===== src/rtl/div_unit.sv =====
// Iterative restoring radix-2 divider for RV32M DIV/DIVU/REM/REMU.
// One quotient bit per cycle. Divide-by-zero and signed overflow bypass straight to DONE.
module div_unit #(
   parameter int XLEN = 32
) (
   input  logic            i_clk,
   input  logic            i_reset_n,
   input  logic            i_start,
   input  logic [1:0]      i_op,
   input  logic [XLEN-1:0] i_dividend,
   input  logic [XLEN-1:0] i_divisor,
   output logic            o_busy,
   output logic            o_done,
   output logic [XLEN-1:0] o_result
);

   // state  | meaning
   // S_IDLE | waiting for start, result held
   // S_CALC | one restoring step per cycle, r_cnt counts down to 0
   // S_DONE | one-cycle done pulse, may accept a new start
   typedef enum logic [1:0] {S_IDLE, S_CALC, S_DONE} state_t;

   state_t          r_state;
   state_t          w_state_nxt;
   logic [5:0]      r_cnt;
   logic [XLEN-1:0] r_rem;
   logic [XLEN-1:0] r_quot;
   logic [XLEN-1:0] r_dvs_mag;
   logic            r_neg_q;
   logic            r_neg_r;
   logic            r_op_rem;
   logic            r_done;
   logic [XLEN-1:0] r_result;

   logic            w_accept;
   logic            w_signed;
   logic            w_div_zero;
   logic            w_ovf;
   logic            w_special;
   logic [XLEN-1:0] w_special_res;
   logic            w_dvd_neg;
   logic            w_dvs_neg;
   logic [XLEN-1:0] w_dvd_mag;
   logic [XLEN-1:0] w_dvs_mag;
   logic [XLEN:0]   w_shift;
   logic [XLEN+1:0] w_trial;
   logic            w_q_bit;
   logic [XLEN-1:0] w_rem_nxt;
   logic [XLEN-1:0] w_quot_nxt;
   logic [XLEN-1:0] w_final;

   assign w_accept   = i_start & (r_state != S_CALC);
   assign w_signed   = ~i_op[0];
   assign w_div_zero = (i_divisor == '0);
   assign w_ovf      = w_signed & (i_dividend == {1'b1, {(XLEN-1){1'b0}}})
                       & (i_divisor == {XLEN{1'b1}});
   assign w_special  = w_div_zero | w_ovf;

   always_comb begin
      w_special_res = '0;
      if (w_div_zero)
         w_special_res = i_op[1] ? i_dividend : {XLEN{1'b1}};
      else if (w_ovf)
         w_special_res = i_op[1] ? '0 : {1'b1, {(XLEN-1){1'b0}}};
   end

   assign w_dvd_neg = w_signed & i_dividend[XLEN-1];
   assign w_dvs_neg = w_signed & i_divisor[XLEN-1];
   assign w_dvd_mag = w_dvd_neg ? -i_dividend : i_dividend;
   assign w_dvs_mag = w_dvs_neg ? -i_divisor : i_divisor;

   // The shifted remainder can reach 2*divisor-1, so the trial needs a spare bit plus a sign bit.
   assign w_shift    = {r_rem, r_quot[XLEN-1]};
   assign w_trial    = {1'b0, w_shift} - {2'b00, r_dvs_mag};
   assign w_q_bit    = ~w_trial[XLEN+1];
   assign w_rem_nxt  = w_q_bit ? w_trial[XLEN-1:0] : w_shift[XLEN-1:0];
   assign w_quot_nxt = {r_quot[XLEN-2:0], w_q_bit};
   assign w_final    = r_op_rem ? (r_neg_r ? -w_rem_nxt : w_rem_nxt)
                                : (r_neg_q ? -w_quot_nxt : w_quot_nxt);

   always_comb begin
      w_state_nxt = r_state;
      case (r_state)
         S_IDLE: if (w_accept) w_state_nxt = w_special ? S_DONE : S_CALC;
         S_CALC: if (r_cnt == '0) w_state_nxt = S_DONE;
         S_DONE: begin
            if (w_accept) w_state_nxt = w_special ? S_DONE : S_CALC;
            else          w_state_nxt = S_IDLE;
         end
         default: w_state_nxt = S_IDLE;
      endcase
   end

   always_ff @(posedge i_clk) begin
      if (!i_reset_n) begin
         r_state   <= S_IDLE;
         r_cnt     <= '0;
         r_rem     <= '0;
         r_quot    <= '0;
         r_dvs_mag <= '0;
         r_neg_q   <= 1'b0;
         r_neg_r   <= 1'b0;
         r_op_rem  <= 1'b0;
         r_done    <= 1'b0;
         r_result  <= '0;
      end else begin
         r_state <= w_state_nxt;
         r_done  <= (w_state_nxt == S_DONE);
         if (w_accept) begin
            r_op_rem  <= i_op[1];
            r_neg_q   <= w_dvd_neg ^ w_dvs_neg;
            r_neg_r   <= w_dvd_neg;
            r_rem     <= '0;
            r_quot    <= w_dvd_mag;
            r_dvs_mag <= w_dvs_mag;
            r_cnt     <= 6'(XLEN - 1);
            if (w_special) r_result <= w_special_res;
         end else if (r_state == S_CALC) begin
            r_rem  <= w_rem_nxt;
            r_quot <= w_quot_nxt;
            r_cnt  <= r_cnt - 6'd1;
            if (r_cnt == '0) r_result <= w_final;
         end
      end
   end

   assign o_busy   = (r_state == S_CALC) | w_accept;
   assign o_done   = r_done;
   assign o_result = r_result;

endmodule


===== config.mk =====
export PLATFORM = ihp-sg13g2
export DESIGN_NAME = div_unit
export DESIGN_NICKNAME = d
export VERILOG_FILES = /design/src/rtl/div_unit.sv
export SDC_FILE = /design/constraint.sdc
export NUM_CORES = 1
export LEC_CHECK = 0
export ABC_AREA = 1
export BUFFER_PORTS_ARGS = -buffer_cell sg13g2_buf_2
export CORE_MARGIN = 17
export CORE_UTILIZATION = 48
export CTS_BUF_LIST = sg13g2_buf_4 sg13g2_buf_8
export DETAILED_ROUTE_END_ITERATION = 10
export GPL_TIMING_DRIVEN = 0
export PLACE_DENSITY = 0.69
export SYNTH_ARGS = -nofsm -noshare
export SYNTH_HDL_FRONTEND = slang
export SYNTH_SLANG_ARGS = --single-unit

===== constraint.sdc =====
create_clock -name i_clk -period 4 [get_ports i_clk]
set_clock_uncertainty 0.1 [all_clocks]
set_input_delay 0.8 -clock i_clk [delete_from_list [all_inputs] [get_ports i_clk]]
set_output_delay 0.8 -clock i_clk [all_outputs]
set_load 0.02 [all_outputs]

==> run_results.csv, run 1 <==
group,metric,value,unit
status,status,"finished, violations left",
status,failed_checks,"fanout limit, setup timing",
synth,syn_area,20200,um2
finish,final_nets,2412,
route,metal3WireLength,27900,um
min_path,whs_path_depth,2,
finish,synthToLayoutAreaGrowth,37.6,%
finish,final_common_cell,"buf_1",
finish,fillers,2034,
floorplan,initial_core_util,49.3,%
placement,placed_area,22700,um2
floorplan,core-area,41100,um2
worst_setup_path,endpoint_kind,"flip-flop",
min_path,hp-start,"r_quot[11]",
worst_setup_path,cpPeakStageDelay,0.35,ns
worst_setup_path,critPathRequiredTime,4.07,ns
grt,grt_remaining_overflow,0,
timing,hold_viol,0,
finish,finalInstanceArea,27800,um2
route,drt_iter0_drc,1222,
floorplan,die-area,57300,um2
finish,final_core_util,67.8,%
floorplan,dieWidth,239,um
grt,first_global_vias,13200,
power,pwr-share-clk,27.1,%
clock_tree,numCtsBuffers,49,
route,drt-vias-per-instance,6.06,
timing,period_needed,4.60,ns
route,drc,0,
synth,ys_warn_count,1,
timing,tightest_slew,0.411,ns
clock_tree,clk_pin_slew,0.03,ns
worst_setup_path,reg2reg_slack,-0.37,ns
worst_setup_path,cpMostUsedCell,"buf_1",
power,leakage,1020,nW
route,drtAntennaViolNets,0,
grt,grt_max_degree,17,
finish,num_antenna_cells,0,
synth,ys_ff_latch,139,
finish,final_layout_size_suffix_gt1_share,18.3,%
floorplan,ios,103,
synth,yosys.cell_types.count,31,
clock_tree,htreeDepth,5,
power,power_density,186,nW/um2
floorplan,rows,53,
grt,grtUsageTotal,13.5,%
power,p_int,3.61,mW
placement,dp_hpwl,43900,um
route,drt-metal2-wl,28800,um
timing,drv_fanout,1,
worst_setup_path,r2r_end,"o_result[15]",
timing,setup_slack,-0.599,ns
synth,syn_avg_cell_area,12.3,um2
synth,synthCells,1651,
route,dr.pass1.iters,5,
clock_tree,cts_tree,"done",
timing,timing.fmax,217,MHz
timing,rsz0062_at_grt,"yes",
worst_setup_path,cp_max_fo,3,
min_path,hold_path_end,"r_quot[11]",
worst_setup_path,worstReg2RegStart,"r_dvs_mag[0]",
power,swShare,30.2,%
min_path,hold_path.class,"reg -> reg",
power,p_sw,1.56,mW
placement,gp_congestion,0.499,
floorplan,die_y,239,um
synth,synth_seq_area_share,33.7,%
power,total_power,5.17,mW
route,route.metal4.wl,7150,um
worst_setup_path,reg2reg_depth,43,
route,routed_wl,64000,um
grt,grt_pass1_wl,89500,um
timing,finalSetupViolations,37,
worst_setup_path,cp.arrival,4.67,ns
power,ir_drop,3.45,mV
route,wl_per_cell,27.2,um
clock_tree,clock-sinks,139,
clock_tree,clockBufferDepth,3,
placement,port_buffers,100,
timing,slew_viol_final,0,
route,via_count,14200,
flow_run,drv_cap,0,
timing,post-route-period-util,115,%
grt,antenna_found_initial,0,
clock_tree,cts_root_buf,"buf_8",
clock_tree,clock_latency,0.32,ns
worst_setup_path,slowest_stage,"a221oi_1",
floorplan,taps,0,
power,combPwrFrac,32.2,%
worst_setup_path,startpoint,"i_divisor[2]",
clock_tree,hold_buffers,0,
timing,slew_headroom,83.6,%
finish,layout_common_cells,"buf_1 (429), a21oi_1 (224), nand2_1 (188)",
worst_setup_path,crit_type,"in -> reg",
power,p_seq_share,40.6,%
worst_setup_path,start_kind,"input port",
worst max-delay path: cells and delay by family:
kind	cells	cell delay, ns
buf+inv	37	2.57
simple gates	4	0.71
compound gates	2	0.56
cells by family (layout without fill, tap and decap cells):
group	after synthesis	after routing	share of synthesized area, %
flops	139	139	33.7
buf+inv	282	845	9.84
simple gates	639	639	26.4
xor+xnor	103	103	7.39
compound gates	487	487	22.6
other cells	1	139	0.0359
worst max-delay path by stage:
stage                     slack, ns  depth (start not counted)      endpoint
after global placement        -0.86                         41  o_result[10]
after detailed placement      -1.09                         42  o_result[17]
after global routing          -0.69                         43  o_result[15]
after CTS                     -0.27                         56  r_dvs_mag[9]
after floorplan                0.06                         40  o_result[29]
final                         -0.60                         43  o_result[15]
synth_stat cells (all sizes together):
master,n,area share [%]
buf,93,4.6
xor2,18,1.3
nand3b,15,0.94
nand2,254,9.7
nor3,28,1.7
and3,1,0.063
tiehi,1,0.036
a21o,21,1.3
xnor2,85,6.1
a21oi,260,12
o21ai,173,7.8
nand2b,28,1.3
nand4,16,0.86
nor2b,26,1.2
nand3,76,3.4
nor2,185,6.9
inv,189,5.3
and2,6,0.27
a22oi,31,1.7
a221oi,2,0.14
nor4,4,0.22
dfrbpq,139,34
state kept, by name, indices dropped and copies added (netlist names):
| register | count |
|---|---|
| r_quot | 32 |
| o_result | 32 |
| r_neg_q | 1 |
| r_cnt | 6 |
| r_rem | 32 |
| r_dvs_mag | 32 |
| r_op_rem | 1 |
| r_state | 2 |
| r_neg_r | 1 |
timing repair:
action	CTS	global route
setup buffers	238	154
resized for setup	99	157
pin swaps	46	88
endpoints found under the setup margin	41	39
endpoints found under the hold margin	0	0
layer usage:
layer | part of all wire, % | global-route usage [%]
Metal2 | 45 | 30.9
Metal3 | 44 | 22.3
Metal4 | 11 | 1.87
Metal5 | 0.28 | 0
metrics by stage:
step	setup slack, ns	instances	setup TNS [ns]	hold slack, ns
after floorplan	0.0558	1789	0	0.173
after global placement	-0.864	1889	-27.67	0.190
after detailed placement	-1.09	1973	-33.66	0.198
after CTS	-0.274	2268	-2.63	0.206
after global routing	-0.691	2352	-22.43	0.230
final	-0.599	2352	-17.58	0.206
power by group through the flow:
stage                     Sequential, mW  Combinational (mW)  Clock [mW]
after floorplan                     2.11               0.833           0
after global placement              2.11                1.13           0
after detailed placement            2.11                1.20           0
after CTS                           2.10                1.44        1.39
after global routing                2.11                1.79        1.46
final                               2.10                1.67        1.40
layout make-up:
cell class	instances	area [um2]	area share, %
multi-input combinational	1229	12000	43.0
sequential	139	6820	24.5
timing repair buffer	503	4490	16.1
buffer	93	1170	4.22
inverter	189	1160	4.17
clock buffer	49	1160	4.15
tie	139	1010	3.63
clock inverter	11	59.9	0.215
Note: power is estimated with default switching activity, not from simulation.
==> run 2: changes to the inputs <==
Settings changed: CORE_MARGIN 17 to not set, CTS_BUF_LIST sg13g2_buf_4 sg13g2_buf_8 to sg13g2_buf_16.
==> run 2 against run 1 <==
Against the previous run: the run still ends with fanout limit, setup timing unresolved; non-clock buffer count is 267 higher; largest power group is now the clock network; sequential power is essentially flat; worst hold slack got worse by 0.0044 ns; critical endpoint is now o_result[5].
==> run_results.csv, run 2 (same netlist as run 1, synthesis figures left out) <==
group,metric,value,unit
power,swShare,29.0,%
finish,final_nets,2679,
worst_setup_path,cpPeakStageDelay,0.18,ns
power,p_seq_share,32.7,%
placement,port_buffers,100,
placement,gp_congestion,0.500,
worst_setup_path,slowest_stage,"nand2b_2",
power,power_density,208,nW/um2
floorplan,taps,0,
finish,synthToLayoutAreaGrowth,53.2,%
worst_setup_path,endpoint_kind,"flip-flop",
floorplan,dieWidth,240,um
clock_tree,clk_pin_slew,0.02,ns
worst_setup_path,cp_max_fo,8,
route,dr.pass1.iters,5,
placement,placed_area,22700,um2
power,pwr-share-clk,38.0,%
floorplan,initial_core_util,49.3,%
finish,finalInstanceArea,31000,um2
clock_tree,clock-sinks,139,
min_path,hold_path.class,"reg -> reg",
power,combPwrFrac,29.3,%
clock_tree,hold_buffers,0,
placement,dp_hpwl,44100,um
clock_tree,numCtsBuffers,49,
power,p_sw,1.87,mW
floorplan,ios,103,
timing,fin_tns_setup,-21.30,ns
timing,post-route-period-util,116,%
clock_tree,clock_latency,0.29,ns
route,via_count,16500,
finish,layout_common_cells,"buf_1 (669), a21oi_1 (215), o21ai_1 (173)",
finish,num_antenna_cells,0,
timing,rsz0062_at_grt,"yes",
timing,slew_headroom,83.0,%
finish,fillers,1716,
route,drc,0,
power,leakage,905,nW
route,drt_iter0_drc,1682,
route,drt-vias-per-instance,6.32,
timing,finalSetupViolations,42,
clock_tree,cts_tree,"done",
timing,period_needed,4.65,ns
clock_tree,htreeDepth,5,
floorplan,core-area,41100,um2
floorplan,rows,53,
min_path,whs_path_depth,1,
grt,antenna_found_initial,0,
timing,drv_fanout,1,
worst_setup_path,reg2reg_depth,53,
timing,hold_viol,0,
finish,final_layout_size_suffix_gt1_share,18.4,%
flow_run,drv_cap,0,
clock_tree,cts_root_buf,"buf_16",
route,wl_per_cell,29.5,um
status,status,"finished, violations left",
worst_setup_path,crit_type,"in -> reg",
grt,grt_remaining_overflow,0,
clock_tree,clockBufferDepth,3,
grt,grt_max_degree,17,
worst_setup_path,cp.arrival,4.71,ns
timing,tightest_slew,0.426,ns
finish,final_common_cell,"buf_1",
timing,slew_viol_final,0,
floorplan,die-area,57700,um2
worst_setup_path,critPathRequiredTime,4.06,ns
timing,setup_slack,-0.649,ns
timing,timing.fmax,215,MHz
status,failed_checks,"fanout limit, setup timing",
worst_setup_path,start_kind,"input port",
route,drtAntennaViolNets,0,
floorplan,die_y,240,um
route,routed_wl,77400,um
grt,first_global_vias,16000,
power,p_int,4.58,mW
grt,grt_pass1_wl,116000,um
power,ir_drop,11.8,mV
grt,grtUsageTotal,17.7,%
==> run 2: changes by cell type in the layout (fill, tap and decap cells not counted), moves of 2 or more <==
cell     before  now
a21oi_2      36   45
nand2_1     188  172
nor2_2       50   47
buf_16       18   67
nor2_1      135  138
buf_2       118  144
buf_8        72   22
inv_4         4    8
buf_1       429  669
buf_4         8   10
a21oi_1     224  215
nand2_2      66   82
inv_2        24   21
==> run 2: final cells by class <==
type / count / area [um2] / share of cell area (%)
plain buffers: 90 / 1010 / 3.26
clock buffers: 49 / 2220 / 7.18
clock inverters: 11 / 59.9 / 0.193
inverters: 189 / 1160 / 3.76
multi-input cells: 1229 / 12100 / 38.9
flip-flops and latches: 139 / 6820 / 22.0
tie cells: 139 / 1010 / 3.26
repair buffers: 773 / 6630 / 21.4
==> run 2: repair_timing <==
action / in CTS / in global routing
endpoints found under the setup margin: 42 / 54
hold endpoints to repair: 0 / 0
pin swaps: 74 / 111
setup buffers: 642 / 193
gates resized for setup: 172 / 124
==> run 2: final timing paths <==
| kind | slack (ns) | start | endpoint |
|---|---|---|---|
| setup / recovery | -0.65 | i_dividend[2] | o_result[5] |
| hold / removal | 0.20 | r_cnt[1] | r_cnt[1] |
| setup reg to reg | -0.58 | r_quot[31] | o_result[10] |
| hold reg to reg | 0.20 | r_cnt[1] | r_cnt[1] |
==> run 2: critical path: cells and delay by family <==
| kind | cells | cell delay, ns |
|---|---|---|
| AO/OA/AOI/OAI | 3 | 0.33 |
| AND/OR/NAND/NOR | 24 | 2.48 |
| buffers and inverters | 18 | 1.11 |
==> run 2: stage by stage <==
stage / hold slack [ns] / worst slack (ns) / cells / utilization (%) / total power, mW
final: 0.201 / -0.649 / 2619 / 75.4 / 6.46
after global routing: 0.227 / -0.807 / 2619 / 75.4 / 6.65
after CTS: 0.206 / -0.182 / 2664 / 74.9 / 6.15
after detailed placement: 0.198 / -1.13 / 1973 / 55.4 / 3.32
after global placement: 0.190 / -0.868 / 1889 / 53.9 / 3.24
after floorplan: 0.173 / 0.0558 / 1789 / - / 2.94
==> run 2: metal layers <==
| metal | up-vias | track usage, % | wire (um) |
|---|---|---|---|
| Metal3 | 1730 | 24.7 | 30300 |
| Metal5 | - | 0.319 | 1040 |
| Metal4 | 109 | 7.48 | 13800 |
| Metal2 | 7365 | 40.6 | 32300 |
| Metal1 | 7341 | - | - |
==> run 2: power groups by stage <==
stage / sequential (mW) / clock [mW] / combinational, mW
after floorplan: 2.11 / 0 / 0.833
after global placement: 2.11 / 0 / 1.13
after detailed placement: 2.11 / 0 / 1.20
after CTS: 2.10 / 2.43 / 1.62
after global routing: 2.12 / 2.51 / 2.02
final: 2.11 / 2.46 / 1.89
==> run 3: changes to the inputs <==
Settings changed: CORE_UTILIZATION 48 to 35, PLACE_DENSITY 0.69 to not set, RECOVER_POWER set to 25.
==> run 3 against run 2 <==
Against the previous run: the run still ends with fanout limit, setup timing unresolved; non-clock buffer count is 333 lower; core utilization is 27 points lower; worst hold slack worse by 0.0046 ns; sequential share of layout area is 2.7 points higher; critical path type unchanged; largest cell class unchanged.
==> run_results.csv, run 3 (same netlist as run 1, synthesis figures left out) <==
group,metric,value,unit
min_path,hold_path.class,"reg -> reg",
finish,final_layout_size_suffix_gt1_share,15.0,%
route,routed_wl,61000,um
finish,synthToLayoutAreaGrowth,36.2,%
clock_tree,clock_latency,0.29,ns
timing,slew_viol_final,0,
grt,grtUsageTotal,10.4,%
placement,dp_hpwl,44800,um
clock_tree,cts_root_buf,"buf_16",
finish,num_antenna_cells,0,
floorplan,taps,0,
min_path,whs_path_depth,1,
worst_setup_path,reg2reg_depth,52,
worst_setup_path,startpoint,"i_dividend[1]",
timing,slew_headroom,85.9,%
route,drtAntennaViolNets,0,
timing,drv_fanout,1,
placement,gp_congestion,0.504,
timing,post-route-period-util,122,%
timing,timing.fmax,205,MHz
status,status,"finished, violations left",
clock_tree,htreeDepth,5,
finish,layout_common_cells,"buf_1 (398), a21oi_1 (244), nand2_1 (193)",
status,failed_checks,"fanout limit, setup timing",
grt,grt_pass1_wl,91200,um
worst_setup_path,worstReg2RegStart,"r_dvs_mag[0]",
finish,final_common_cell,"buf_1",
floorplan,dieWidth,275,um
grt,antenna_found_initial,0,
route,drc,0,
route,dr.pass1.iters,5,
clock_tree,clockBufferDepth,3,
worst_setup_path,start_kind,"input port",
floorplan,rows,63,
worst_setup_path,crit_end,"r_quot[12]",
route,drt-vias-per-instance,5.98,
worst_setup_path,cp_max_fo,3,
timing,hold_viol,0,
power,p_sw,1.63,mW
route,drt_iter0_drc,888,
worst_setup_path,cpPeakStageDelay,0.14,ns
worst_setup_path,critPathRequiredTime,4.06,ns
power,leakage,2010,nW
timing,finalSetupViolations,38,
flow_run,drv_cap,0,
placement,port_buffers,100,
placement,placed_area,22700,um2
power,power_density,219,nW/um2
power,pwr-share-clk,40.5,%
power,p_seq_share,34.9,%
floorplan,initial_core_util,35.4,%
route,wl_per_cell,26.7,um
worst_setup_path,r2r_end,"o_result[30]",
worst_setup_path,slowest_stage,"nand2b_2",
timing,rsz0062_at_grt,"yes",
power,ir_drop,10.9,mV
clock_tree,clock-sinks,139,
worst_setup_path,crit_type,"in -> reg",
clock_tree,numCtsBuffers,49,
floorplan,ios,103,
finish,final-seq-area,6810,um2
floorplan,core-area,57200,um2
finish,multi_input_area,11800,um2
timing,fin_tns_setup,-14.79,ns
power,swShare,27.0,%
finish,final_nets,2346,
grt,grt_remaining_overflow,0,
grt,grt_max_degree,17,
finish,finalInstanceArea,27600,um2
floorplan,die-area,75800,um2
clock_tree,clk_pin_slew,0.02,ns
timing,period_needed,4.88,ns
floorplan,die_y,275,um
power,p_int,4.39,mW
power,total_power,6.02,mW
clock_tree,hold_buffers,0,
timing,tightest_slew,0.353,ns
grt,first_global_vias,13100,
power,combPwrFrac,24.5,%
worst_setup_path,cpMostUsedCell,"buf_1",
worst_setup_path,reg2reg_slack,-0.17,ns
timing,setup_slack,-0.879,ns
route,via_count,13700,
clock_tree,cts_tree,"done",
worst_setup_path,endpoint_kind,"flip-flop",
finish,fillers,3472,
worst_setup_path,cp.arrival,4.94,ns
[run 3: worst max-delay path: cells and delay by family]
family | cells | cell delay (ns)
compound gates | 2 | 0.19
xor+xnor | 1 | 0.12
buf+inv | 43 | 3.01
simple gates | 8 | 0.78
[run 3: routing by layer]
metal	GRT usage [%]	routed length (um)
Metal2	25.2	28800
Metal3	15.8	25700
Metal4	1.55	6160
Metal5	0.0542	356
[run 3: worst min-delay path by stage]
stage | slack [ns] | to | startpoint
finish | 0.20 | r_cnt[1] | r_cnt[1]
global route | 0.21 | r_quot[1] | r_quot[1]
CTS | 0.20 | r_cnt[1] | r_cnt[1]
detailed placement | 0.19 | r_cnt[1] | r_cnt[1]
global placement | 0.19 | r_cnt[1] | r_cnt[1]
floorplan | 0.17 | r_cnt[1] | r_cnt[1]
[run 3: power groups by stage]
stage          Combinational (mW)  Sequential [mW]  Clock (mW)
3_5_place_dp                 1.21             2.12           0
5_1_grt                      1.62             2.11        2.51
4_1_cts                      1.38             2.10        2.44
6_report                     1.48             2.10        2.44
3_3_place_gp                 1.14             2.11           0
2_1_floorplan               0.833             2.11           0
[run 3: layout make-up]
class,instances,share of cell area [%]
Multi-Input combinational cell,1229,42.7
Sequential cell,139,24.7
Timing Repair Buffer,438,13.2
Clock buffer,49,8.07
Inverter,189,4.05
Tie cell,139,3.66
Buffer,92,3.44
Clock inverter,11,0.217
[run 3: per-stage QoR]
step	hold WS, ns	worst slack, ns	util (%)	std cells
after floorplan	0.173	0.0558	-	1789
after global placement	0.192	-0.916	38.7	1889
after detailed placement	0.194	-1.16	39.8	1973
after CTS	0.200	-0.250	47.7	2263
after global routing	0.212	-1.10	48.2	2286
final	0.197	-0.879	48.2	2286
[run 3: timing repair]
item / 4_1_cts / 5_1_grt
pin swaps: 58 / 53
resized for setup: 113 / 50
endpoints found under the setup margin: 42 / 40
setup buffers: 233 / 53
